==> src/rtl/logic_auth_lock.sv <==
// Clocked password authenticator with consecutive-failure counting and timed lockout.
// Optional macro LOGIC_AUTH_BACKOFF_EN doubles the lockout per entry (up to 8x) until a grant.
module logic_auth_lock #(
  parameter int unsigned PW_WIDTH    = 4,
  parameter int unsigned MAX_TRIES   = 3,
  parameter int unsigned LOCK_CYCLES = 16
) (
  input  logic                clk,
  input  logic                rst_n,
  input  logic                set_valid,
  input  logic [PW_WIDTH-1:0] set_pw,
  input  logic                guess_valid,
  input  logic [PW_WIDTH-1:0] guess_pw,
  input  logic                relock,
  output logic                unlocked,
  output logic                grant,
  output logic                denied,
  output logic                locked,
  output logic [3:0]          tries_left,
  output logic                armed
);

`ifdef LOGIC_AUTH_BACKOFF_EN
  localparam int unsigned TimerW = 19;
`else
  localparam int unsigned TimerW = 16;
`endif

  localparam logic [3:0]        MaxTries = 4'(MAX_TRIES);
  localparam logic [TimerW-1:0] LockBase = TimerW'(LOCK_CYCLES);
  localparam logic [TimerW-1:0] TimerOne = TimerW'(1);

  typedef enum logic [1:0] {StUnset, StArmed, StGranted, StLockout} state_e;

  state_e                state_q, state_d;
  logic [PW_WIDTH-1:0]   pw_q, pw_d;
  logic [3:0]            fail_q, fail_d;
  logic [TimerW-1:0]     timer_q, timer_d;
  logic                  grant_q, grant_d;
  logic                  denied_q, denied_d;
  logic [TimerW-1:0]     lock_dur;

`ifdef LOGIC_AUTH_BACKOFF_EN
  logic [1:0] level_q, level_d;
  assign lock_dur = LockBase << level_q;
`else
  assign lock_dur = LockBase;
`endif

  always_comb begin
    state_d  = state_q;
    pw_d     = pw_q;
    fail_d   = fail_q;
    timer_d  = timer_q;
    grant_d  = 1'b0;
    denied_d = 1'b0;
`ifdef LOGIC_AUTH_BACKOFF_EN
    level_d  = level_q;
`endif
    unique case (state_q)
      StUnset: begin
        if (set_valid) begin
          pw_d    = set_pw;
          fail_d  = 4'd0;
          state_d = StArmed;
        end
      end
      StArmed: begin
        // A concurrent set_valid is dropped: changing the password needs a grant first.
        if (guess_valid) begin
          if (guess_pw == pw_q) begin
            grant_d = 1'b1;
            fail_d  = 4'd0;
            state_d = StGranted;
`ifdef LOGIC_AUTH_BACKOFF_EN
            level_d = 2'd0;
`endif
          end else begin
            denied_d = 1'b1;
            if (fail_q + 4'd1 >= MaxTries) begin
              fail_d  = MaxTries;
              timer_d = lock_dur - TimerOne;
              state_d = StLockout;
`ifdef LOGIC_AUTH_BACKOFF_EN
              if (level_q != 2'd3) level_d = level_q + 2'd1;
`endif
            end else begin
              fail_d = fail_q + 4'd1;
            end
          end
        end
      end
      StGranted: begin
        if (set_valid) begin
          pw_d    = set_pw;
          state_d = StArmed;
        end else if (relock) begin
          state_d = StArmed;
        end
      end
      StLockout: begin
        // Timer loaded with duration-1 and exit taken on zero gives exactly duration cycles.
        if (timer_q == '0) begin
          fail_d  = 4'd0;
          state_d = StArmed;
        end else begin
          timer_d = timer_q - TimerOne;
        end
      end
      default: state_d = StUnset;
    endcase
  end

  always_ff @(posedge clk or negedge rst_n) begin
    if (!rst_n) begin
      state_q  <= StUnset;
      pw_q     <= '0;
      fail_q   <= 4'd0;
      timer_q  <= '0;
      grant_q  <= 1'b0;
      denied_q <= 1'b0;
`ifdef LOGIC_AUTH_BACKOFF_EN
      level_q  <= 2'd0;
`endif
    end else begin
      state_q  <= state_d;
      pw_q     <= pw_d;
      fail_q   <= fail_d;
      timer_q  <= timer_d;
      grant_q  <= grant_d;
      denied_q <= denied_d;
`ifdef LOGIC_AUTH_BACKOFF_EN
      level_q  <= level_d;
`endif
    end
  end

  assign unlocked   = (state_q == StGranted);
  assign armed      = (state_q == StArmed);
  assign locked     = (state_q == StLockout);
  assign grant      = grant_q;
  assign denied     = denied_q;
  assign tries_left = MaxTries - fail_q;

endmodule

==> config.mk <==
export PLATFORM = ihp-sg13g2
export DESIGN_NAME = logic_auth_lock
export DESIGN_NICKNAME = d
export VERILOG_FILES = /design/src/rtl/logic_auth_lock.sv
export SDC_FILE = /design/constraint.sdc
export NUM_CORES = 1
export LEC_CHECK = 0
export BUFFER_PORTS_ARGS = -buffer_cell sg13g2_buf_2
export CORE_MARGIN = 35
export CORE_UTILIZATION = 30
export DETAILED_ROUTE_END_ITERATION = 8
export SLEW_MARGIN = 20
export SYNTH_ARGS = -nofsm -noshare
export SYNTH_HDL_FRONTEND = slang
export SYNTH_SLANG_ARGS = --single-unit
==> constraint.sdc <==
create_clock -name clk -period 3.75 [get_ports clk]
set_input_delay 0.375 -clock clk [delete_from_list [all_inputs] [get_ports clk]]
set_output_delay 0.375 -clock clk [all_outputs]
set_load 0.01 [all_outputs]
==> flow_summary.toml, run 1 <==
[worst_setup_path]
reg2reg_from = "timer_q[6]"
cp_slowest_cell = "or3_1"
path_cells = "nor2_1 -> nand3_1 -> or3_1 -> a22oi_1 -> a21o_1"
criticalPathCategory = "register to register"
startpoint_type = "register"
critPathMaxStageDelay_ns = 0.26
crit_buf_inv = 0
crit_family = "simple AND/OR/NAND/NOR gates"
end_kind = "register"
worst_ep_required_time_ns = 3.83
critical_path_arrival_ns = 1.51
crit_start = "timer_q[6]"
worstPathMaxFanout = 6
r2r_slack_ns = 2.32

[placed_design]
port_buffers = 19
gp_congestion = 0.478
placed_area_um2 = 2790
dp_hpwl_mm = 3.78

[hold_path]
hp-start = "timer_q[15]"
min_path_type = "register to register"

[final_layout]
n_fill_cell = 531
diodes = 0
stdcell_area_um2 = 2870
final_common_cell = "dfrbpq_1"
final_util_pct = 35.5
layout_common_cells = "dfrbpq_1 (26), inv_1 (19), buf_2 (19), o21ai_1 (17)"
drive_gt1_share_pct = 19.3
syn_to_final_growth_pct = 9.63
fin_nets = 200

[detailed_routing]
vias_per_cell = 6.33
postRouteAntennaNets = 0
drcViolationCount = 0
dr.pass1.iters = 4
vias = 1184
routedWlPerCell_um = 25.1
routed_wl_mm = 4.70
drt-initial-drc-count = 42

[cts]
tritoncts = "built"
htree_levels = 2
clock_path_buffers = 2
root_buffer = "buf_4"
clk_latency_ns = 0.19
path_clk_slew_ns = 0.05
ctsHoldBuffers = 0
clock_sinks = 26
numCtsBuffers = 5
cts_setup_buffers = 0
ctsResizeCount = 0

[pwr]
leakagePower_nw = 336
cellPowerDensity_nw_per_um2 = 326
ir_worst_vdd_mv = 2.32

[logic_synthesis]
syn-cell-area_um2 = 2620
synth_seq_cells = 26
avgSynthCellArea_um2 = 16.5
yosysWarnings = 1
ys.flop_type = "dfrbpq_1"
seq_area_frac_synth_pct = 48.7
synth.distinct_cells = 32
synthCells = 159

[sta]
max_freq_mhz = 700
drv_fanout = 0
grt_setup_unrepaired = "no"
layout_min_cycle_time_ns = 1.43
fin_crit_sh_pct = 38.1
slew_violations = 0
finalHoldViolCount = 0
relSlewSlack_pct = 84.3
fin_skew_ns = 0.00233
setup-violations-final = 0
tns_ns = 0
tightest_slew_ns = 0.395

[global_routing]
grt_pass1_vias = 1187
grt.total_usage_pct = 2.47
grt_overflow = 0
grt_max_degree = 9
grt_pass1_wl_mm = 7.48
antenna_found_initial = 0

[floorplan]
core_um2 = 8100
ioPinCount = 22
die-width_um = 163
die_h_um = 163
initial_core_util_pct = 32.3
taps = 0
rows = 23
dieArea_um2 = 26700

[flow_run]
drv_cap = 0

[outcome]
status = "finished, final reports clean"
==> per-layer routing <==
layer | vias up | GRT usage (%) | wire length [um]
Metal1 | 632 | - | -
Metal2 | 530 | 5.95 | 2530
Metal3 | 22 | 4.10 | 2080
Metal4 | 0 | 0 | 96
Metal5 | - | 0 | 0
==> logic make-up (layout without fill, tap and decap cells) <==
| family | after synthesis | count (layout) | synth area share (%) |
|---|---|---|---|
| other cells | 1 | 2 | 0.277 |
| xor+xnor | 6 | 6 | 3.33 |
| mux | 7 | 7 | 4.99 |
| buf+inv | 23 | 50 | 5.89 |
| simple gates | 58 | 58 | 22.5 |
| compound gates | 38 | 38 | 14.4 |
| flops | 26 | 26 | 48.7 |
==> tightest hold or removal path, delay by kind of cell, from the launching register on <==
family	cells	cell delay, ns
flops	1	0.18
compound gates	1	0.03
buf+inv	1	0.05
==> stage by stage <==
stage / hold WS (ns) / worst slack (ns) / cells / total power [W]
floorplan: 0.257 / 2.53 / 160 / 0.000752
global placement: 0.276 / 2.23 / 180 / 0.000829
detailed placement: 0.279 / 2.25 / 180 / 0.000834
CTS: 0.292 / 2.32 / 187 / 0.000942
global route: 0.303 / 2.19 / 187 / 0.000990
finish: 0.291 / 2.32 / 187 / 0.000934
==> state kept, by name, summed over array words and instances (netlist names) <==
signal   flops
timer_q     16
pw_q         4
fail_q       2
state_q      2
denied       1
grant        1
==> where the power goes <==
group	switching (W)	internal, W
registers	0.0000571	0.000509
clock network	0.0000563	0.0000508
logic	0.000147	0.000114
total	0.000260	0.000674
==> Yosys cell counts (3+ instances only) <==
library cell  instances  share of area [%]
a21o_1                6                2.9
a21oi_1               9                3.1
a22oi_1               6                2.5
and2_1                3                1.0
buf_1                 4                1.1
dfrbpq_1             26                 49
inv_1                17                3.5
mux2_1                5                3.5
nand2_1               4                1.1
nand3_1               9                3.1
nand4_1               6                2.5
nor2_1                9                2.5
nor3_1                3                1.0
nor3_2                3                1.9
nor4_1                4                1.7
o21ai_1              17                5.9
xnor2_1               5                2.8
==> cell type report <==
class,instances,area [um^2],share of cell area (%)
timing repair buffer,26,223,7.77
clock buffer,5,72.6,2.53
clock inverter,2,10.9,0.379
sequential,26,1270,44.4
tie,2,14.5,0.506
inverter,17,92.5,3.22
multi-input combinational,109,1180,41.2
==> final timing paths <==
check,end,depth (start not counted)
max reg2reg,timer_q[4],5
max in group asynchronous,timer_q[14],2
min in group asynchronous,timer_q[12],1
min,timer_q[15],2
min reg2reg,timer_q[15],2
max,timer_q[4],5
Power figures use the tool's default switching activity.
==> run 2: changes to the inputs <==
Settings changed: ABC_AREA set to 1.
Clock period 3.75 ns to 1.3 ns, I/O delays scaled along.
==> run 2 against run 1 <==
Effect of this change:
- the run now ends with setup timing unresolved
- core utilization up 3.3 points
- synthesized cell count up 16%
- clock power rose to 3.0 times the previous value
- worst setup slack worse by 2.6 ns
- flip-flop and latch count unchanged
- largest power group unchanged
- sequential power rose to 3.0 times the previous value
- critical path depth up 11
- fmax down 8.4%
- final area up 16%
- sequential share of layout area down 6.0 points
==> flow_summary.toml, run 2 <==
[outcome]
status = "finished with violations"
violations = "setup timing"

[final_layout]
diodes = 0
largest_reg_flops = 16
syn_to_final_growth_pct = 23.8
final_util_pct = 38.8
drive_gt1_share_pct = 29.3
final_common_cell = "buf_1"
largest_registers = "timer_q (16), pw_q (4)"
regMostFlops = "timer_q"
fin_nets = 261
layout_common_cells = "buf_1 (36), nand2_2 (34), nand2_1 (29), dfrbpq_1 (24)"
stdcell_area_um2 = 3330

[logic_synthesis]
syn-cell-area_um2 = 2690
synth_mux_area_share_pct = 2.70
synth.area.top_cells = "dfrbpq_1 (47%), nand2_1 (11%), nand2_2 (9.7%)"
synth_comb_area_leader = "simple AND/OR/NAND/NOR gates"
synthCells = 184
synth_compound_area_share_pct = 6.62
synth_top_area_cell = "dfrbpq_1"
synth_seq_cells = 26
yosysWarnings = 1
ys.flop_type = "dfrbpq_1"
synthSimpleGateAreaFrac_pct = 34.2
avgSynthCellArea_um2 = 14.6
synthXorXnorAreaFrac_pct = 2.16
synth_common_cells = "nand2_1 (39), dfrbpq_1 (26), nand2_2 (24), nand3_1 (22), inv_1 (20)"
yosysMostFrequentCell = "nand2_1"
synth_top_area_share_pct = 47.4
seq_area_frac_synth_pct = 47.4
synth.distinct_cells = 23

[detailed_routing]
top_layer = "Metal4"
routedWlPerCell_um = 19.8
metal2_length_mm = 2.45
metal4_length_um = 69
routed_wl_mm = 4.92
drcViolationCount = 0
postRouteAntennaNets = 0
wl_metal3_mm = 2.40
vias_per_cell = 5.22
drt-initial-drc-count = 43
vias = 1301
dr.pass1.iters = 4

[pwr]
cellPowerDensity_nw_per_um2 = 1050
seq_power_share_pct = 47.8
p_int_w = 0.00238
ir_worst_vdd_mv = 7.77
leakagePower_nw = 342
pwr-share-comb_pct = 43.0
power_switching_w = 0.00112
clockPowerShare_pct = 9.2
swShare_pct = 32.0

[cts]
ctsHoldBuffers = 0
root_buffer = "buf_4"
htree_levels = 2
tritoncts = "built"
clk_latency_ns = 0.19
numCtsBuffers = 5
clock_path_buffers = 2
path_clk_slew_ns = 0.05
clock_sinks = 26

[flow_run]
drv_cap = 0

[worst_setup_path]
crit_start = "timer_q[0]"
worstPathMaxFanout = 2
critical_path_arrival_ns = 1.64
reg2reg_from = "timer_q[0]"
worst_ep_required_time_ns = 1.38
criticalPathCategory = "register to register"
startpoint_type = "register"
reg2reg_depth = 16
r2r_slack_ns = -0.26
reg2reg_to = "timer_q[6]"
end_kind = "register"

[global_routing]
antenna_found_initial = 0
grt_pass1_wl_mm = 7.65
grt.total_usage_pct = 2.56
grt_pass1_vias = 1294
grt_max_degree = 9
grt_overflow = 0

[floorplan]
core_um2 = 8580
die-width_um = 165
die_h_um = 165
taps = 0
ioPinCount = 22
dieArea_um2 = 27100
rows = 24
initial_core_util_pct = 31.3

[sta]
relSlewSlack_pct = 93.0
setup-violations-final = 20
layout_min_cycle_time_ns = 1.56
tightest_slew_ns = 0.175
fin_crit_sh_pct = 120
fin_skew_ns = 0.00160
max_freq_mhz = 641
finalHoldViolCount = 0
drv_fanout = 0
slew_violations = 0
grt_setup_unrepaired = "yes"
fin_ws_ns = -0.260
tns_ns = -4.41

[placed_design]
port_buffers = 19
dp_hpwl_mm = 3.85
placed_area_um2 = 3110
gp_congestion = 0.502

[hold_path]
hp-start = "set_pw[2]"
hold_end = "pw_q[2]"
hold_depth = 2
min_path_type = "input pin to register"
run 2: changes by cell type after synthesis, moves of 3 or more:
| cell | change |
|---|---|
| a21oi_1 | +4 |
| a22oi_1 | -6 |
| o21ai_1 | -12 |
| nand4_1 | -5 |
| nor4_1 | -3 |
| xor2_1 | +3 |
| nand2_2 | +22 |
| a21o_1 | -6 |
| nand3_1 | +13 |
| xnor2_1 | -5 |
| nand2_1 | +35 |
| inv_1 | +3 |
run 2: area by class of cell:
type                    instances  area, um^2
tie cells                       2        14.5
inverters                      21         116
clock buffers                   6        79.8
clock inverters                 2        10.9
fillers                       564        5250
flip-flops and latches         26        1280
repair buffers                 62         562
multi-input cells             130        1260
run 2: logic make-up after synthesis:
family / Yosys count
other cells: 1
mux: 4
flops: 26
simple gates: 103
xor+xnor: 4
compound gates: 19
buf+inv: 27
run 2: per-layer routing:
layer   GRT usage (%)  vias up
Metal1              -      741
Metal2           5.40      539
Metal5              0        -
Metal3           4.87       21
Metal4              0        0
run 2: stage by stage:
step,power (W),hold slack (ns),std cells,setup slack (ns)
floorplan,0.00252,0.227,185,-0.377
global placement,0.00303,0.291,231,-0.132
detailed placement,0.00305,0.293,231,-0.177
CTS,0.00345,0.114,249,-0.195
global route,0.00373,0.107,249,-0.399
finish,0.00350,0.124,249,-0.260
run 2: power by group through the flow:
stage	Combinational, W	Clock (W)	Sequential [W]
floorplan	0.000853	0	0.00166
global placement	0.00134	0	0.00169
detailed placement	0.00137	0	0.00169
CTS	0.00144	0.000335	0.00168
global route	0.00166	0.000361	0.00170
finish	0.00151	0.000322	0.00167
run 2: worst max path at each step:
stage / slack (ns) / end / cells after the start
finish: -0.26 / timer_q[6] / 16
global placement: -0.13 / timer_q[9] / 13
CTS: -0.20 / timer_q[9] / 14
floorplan: -0.38 / timer_q[15] / 14
detailed placement: -0.18 / timer_q[4] / 14
global route: -0.40 / timer_q[5] / 14
run 2: worst max-delay path, stage by stage, from the launching register on:
cell      delay, ns
dfrbpq_2       0.19
nor2_2         0.06
nand3_1        0.11
nor3_2         0.13
buf_1          0.09
buf_1          0.07
buf_1          0.06
buf_1          0.07
buf_1          0.07
buf_1          0.07
buf_1          0.08
buf_1          0.08
buf_1          0.08
nand2_2        0.05
a21oi_1        0.08
nand3_1        0.10
nand2_2        0.05
run 2: timing repair:
item / 4_1_cts / 5_1_grt
gates resized for setup: 7 / 6
endpoints found under the setup margin: 20 / 20
pin swaps: 0 / 6
endpoints found under the hold margin: 0 / 0
setup buffers: 10 / 1
==> run 3: changes to the inputs <==
Settings changed: CAP_MARGIN set to 10, RECOVER_POWER set to 25.
==> run 3 against run 2 <==
Effect of this change:
- the flow still finishes with violations (setup timing)
- clock skew about the same
- worst hold slack better by 0.00059 ns
- register-to-register slack about the same
- first-iteration DRC count down 2.3%
- largest power group unchanged
==> flow_summary.toml, run 3 (synthesized netlist as in run 2, its figures left out) <==
[sta]
fin_ws_ns = -0.259
drv_fanout = 0
tightest_slew_ns = 0.188
slew_violations = 0
fin_crit_sh_pct = 120
finalHoldViolCount = 0
layout_min_cycle_time_ns = 1.56
fin_skew_ns = 0.00159
hold_ws_ns = 0.125
relSlewSlack_pct = 92.5
tns_ns = -4.39
setup-violations-final = 20
max_freq_mhz = 642
grt_setup_unrepaired = "yes"

[cts]
htree_levels = 2
clock_sinks = 26
clock_path_buffers = 2
tritoncts = "built"
clk_latency_ns = 0.19
root_buffer = "buf_4"
ctsHoldBuffers = 0
numCtsBuffers = 5
path_clk_slew_ns = 0.05

[final_layout]
regMostFlops = "timer_q"
layout_common_cells = "buf_1 (37), nand2_2 (34), nand2_1 (29), dfrbpq_1 (24)"
diodes = 0
stdcell_area_um2 = 3320
largest_reg_flops = 16
largest_registers = "timer_q (16), pw_q (4)"
final_common_cell = "buf_1"
n_fill_cell = 564
fin_nets = 261
drive_gt1_share_pct = 28.9
syn_to_final_growth_pct = 23.7

[worst_setup_path]
startpoint_type = "register"
critical_path_arrival_ns = 1.64
cp_slowest_cell = "dfrbpq_2"
reg2reg_from = "timer_q[0]"
crit_top_cell = "buf_1"
reg2reg_to = "timer_q[6]"
reg2reg_depth = 16
worst_ep_required_time_ns = 1.38
crit_family = "buffers and inverters"
end_kind = "register"
worstPathMaxFanout = 2
critPathMaxStageDelay_ns = 0.19
path_cells = "nor2_2 -> nand3_1 -> nor3_2 -> buf_1 -> buf_1 -> buf_1 -> buf_1 -> buf_1 -> buf_1 -> buf_1 -> buf_1 -> buf_1 -> nand2_2 -> a21oi_1 -> nand3_1 -> nand2_2"
r2r_slack_ns = -0.26
criticalPathCategory = "register to register"
crit_buf_inv = 9

[global_routing]
grt.total_usage_pct = 2.56
grt_overflow = 0
antenna_found_initial = 0
grt_pass1_wl_mm = 7.65
grt_max_degree = 9
grt_pass1_vias = 1294

[placed_design]
placed_area_um2 = 3110
port_buffers = 19
gp_congestion = 0.502
pre_cts_slack_ns = -0.177
dp_hpwl_mm = 3.85

[floorplan]
dieArea_um2 = 27100
ioPinCount = 22
die-width_um = 165
taps = 0
die_h_um = 165
rows = 24
initial_core_util_pct = 31.3
core_um2 = 8580

[detailed_routing]
drt-initial-drc-count = 42
routed_wl_mm = 4.92
drcViolationCount = 0
vias_per_cell = 5.19
postRouteAntennaNets = 0
vias = 1293
dr.pass1.iters = 4
routedWlPerCell_um = 19.7

[hold_path]
hp-start = "set_pw[2]"
hold_end = "pw_q[2]"
min_path_type = "input pin to register"
hold_depth = 2

[flow_run]
drv_cap = 0

[pwr]
ir_worst_vdd_mv = 7.76
cellPowerDensity_nw_per_um2 = 1050
leakagePower_nw = 342
power_w = 0.00350

[outcome]
status = "finished with violations"
violations = "setup timing"
-- run 3: how the worst max path moves through the flow --
stage / start / to / slack (ns) / cells after the start
2_1_floorplan: timer_q[0] / timer_q[15] / -0.38 / 14
4_1_cts: timer_q[0] / timer_q[9] / -0.20 / 14
5_1_grt: timer_q[0] / timer_q[5] / -0.40 / 14
3_5_place_dp: timer_q[0] / timer_q[4] / -0.18 / 14
3_3_place_gp: timer_q[0] / timer_q[9] / -0.13 / 13
6_report: timer_q[0] / timer_q[6] / -0.26 / 16
-- run 3: per-stage QoR --
| step | util, % | std cells |
|---|---|---|
| floorplan | - | 185 |
| global placement | 36.2 | 231 |
| global route | 38.7 | 249 |
| finish | 38.7 | 249 |
| detailed placement | 36.2 | 231 |
| CTS | 38.4 | 249 |
-- run 3: routing by layer --
metal   GRT usage (%)  routed length [um]  vias up
Metal4              0                  69        0
Metal3           4.87                2390       21
Metal1              -                   -      740
Metal2           5.40                2460      532
Metal5              0                   0        -
-- run 3: report_power, final --
| group | switching, W | total, W | internal, W |
|---|---|---|---|
| Combinational | 0.000807 | 0.00150 | 0.000698 |
| Sequential | 0.000147 | 0.00167 | 0.00153 |
| Clock | 0.000166 | 0.000322 | 0.000155 |
| Total | 0.00112 | 0.00350 | 0.00238 |
-- run 3: area by class of cell --
type	instances	area, um^2	area share [%]
Inverter	21	116	3.49
Multi-Input combinational cell	130	1260	38.0
Timing Repair Buffer	62	561	16.9
Clock inverter	2	10.9	0.328
Clock buffer	6	79.8	2.40
Sequential cell	26	1280	38.4
Tie cell	2	14.5	0.437
-- run 3: timing repair --
action | CTS | global route
gates resized for setup | 7 | 6
pin swaps | 0 | 6
setup endpoints to repair | 20 | 20
setup buffers | 10 | 1
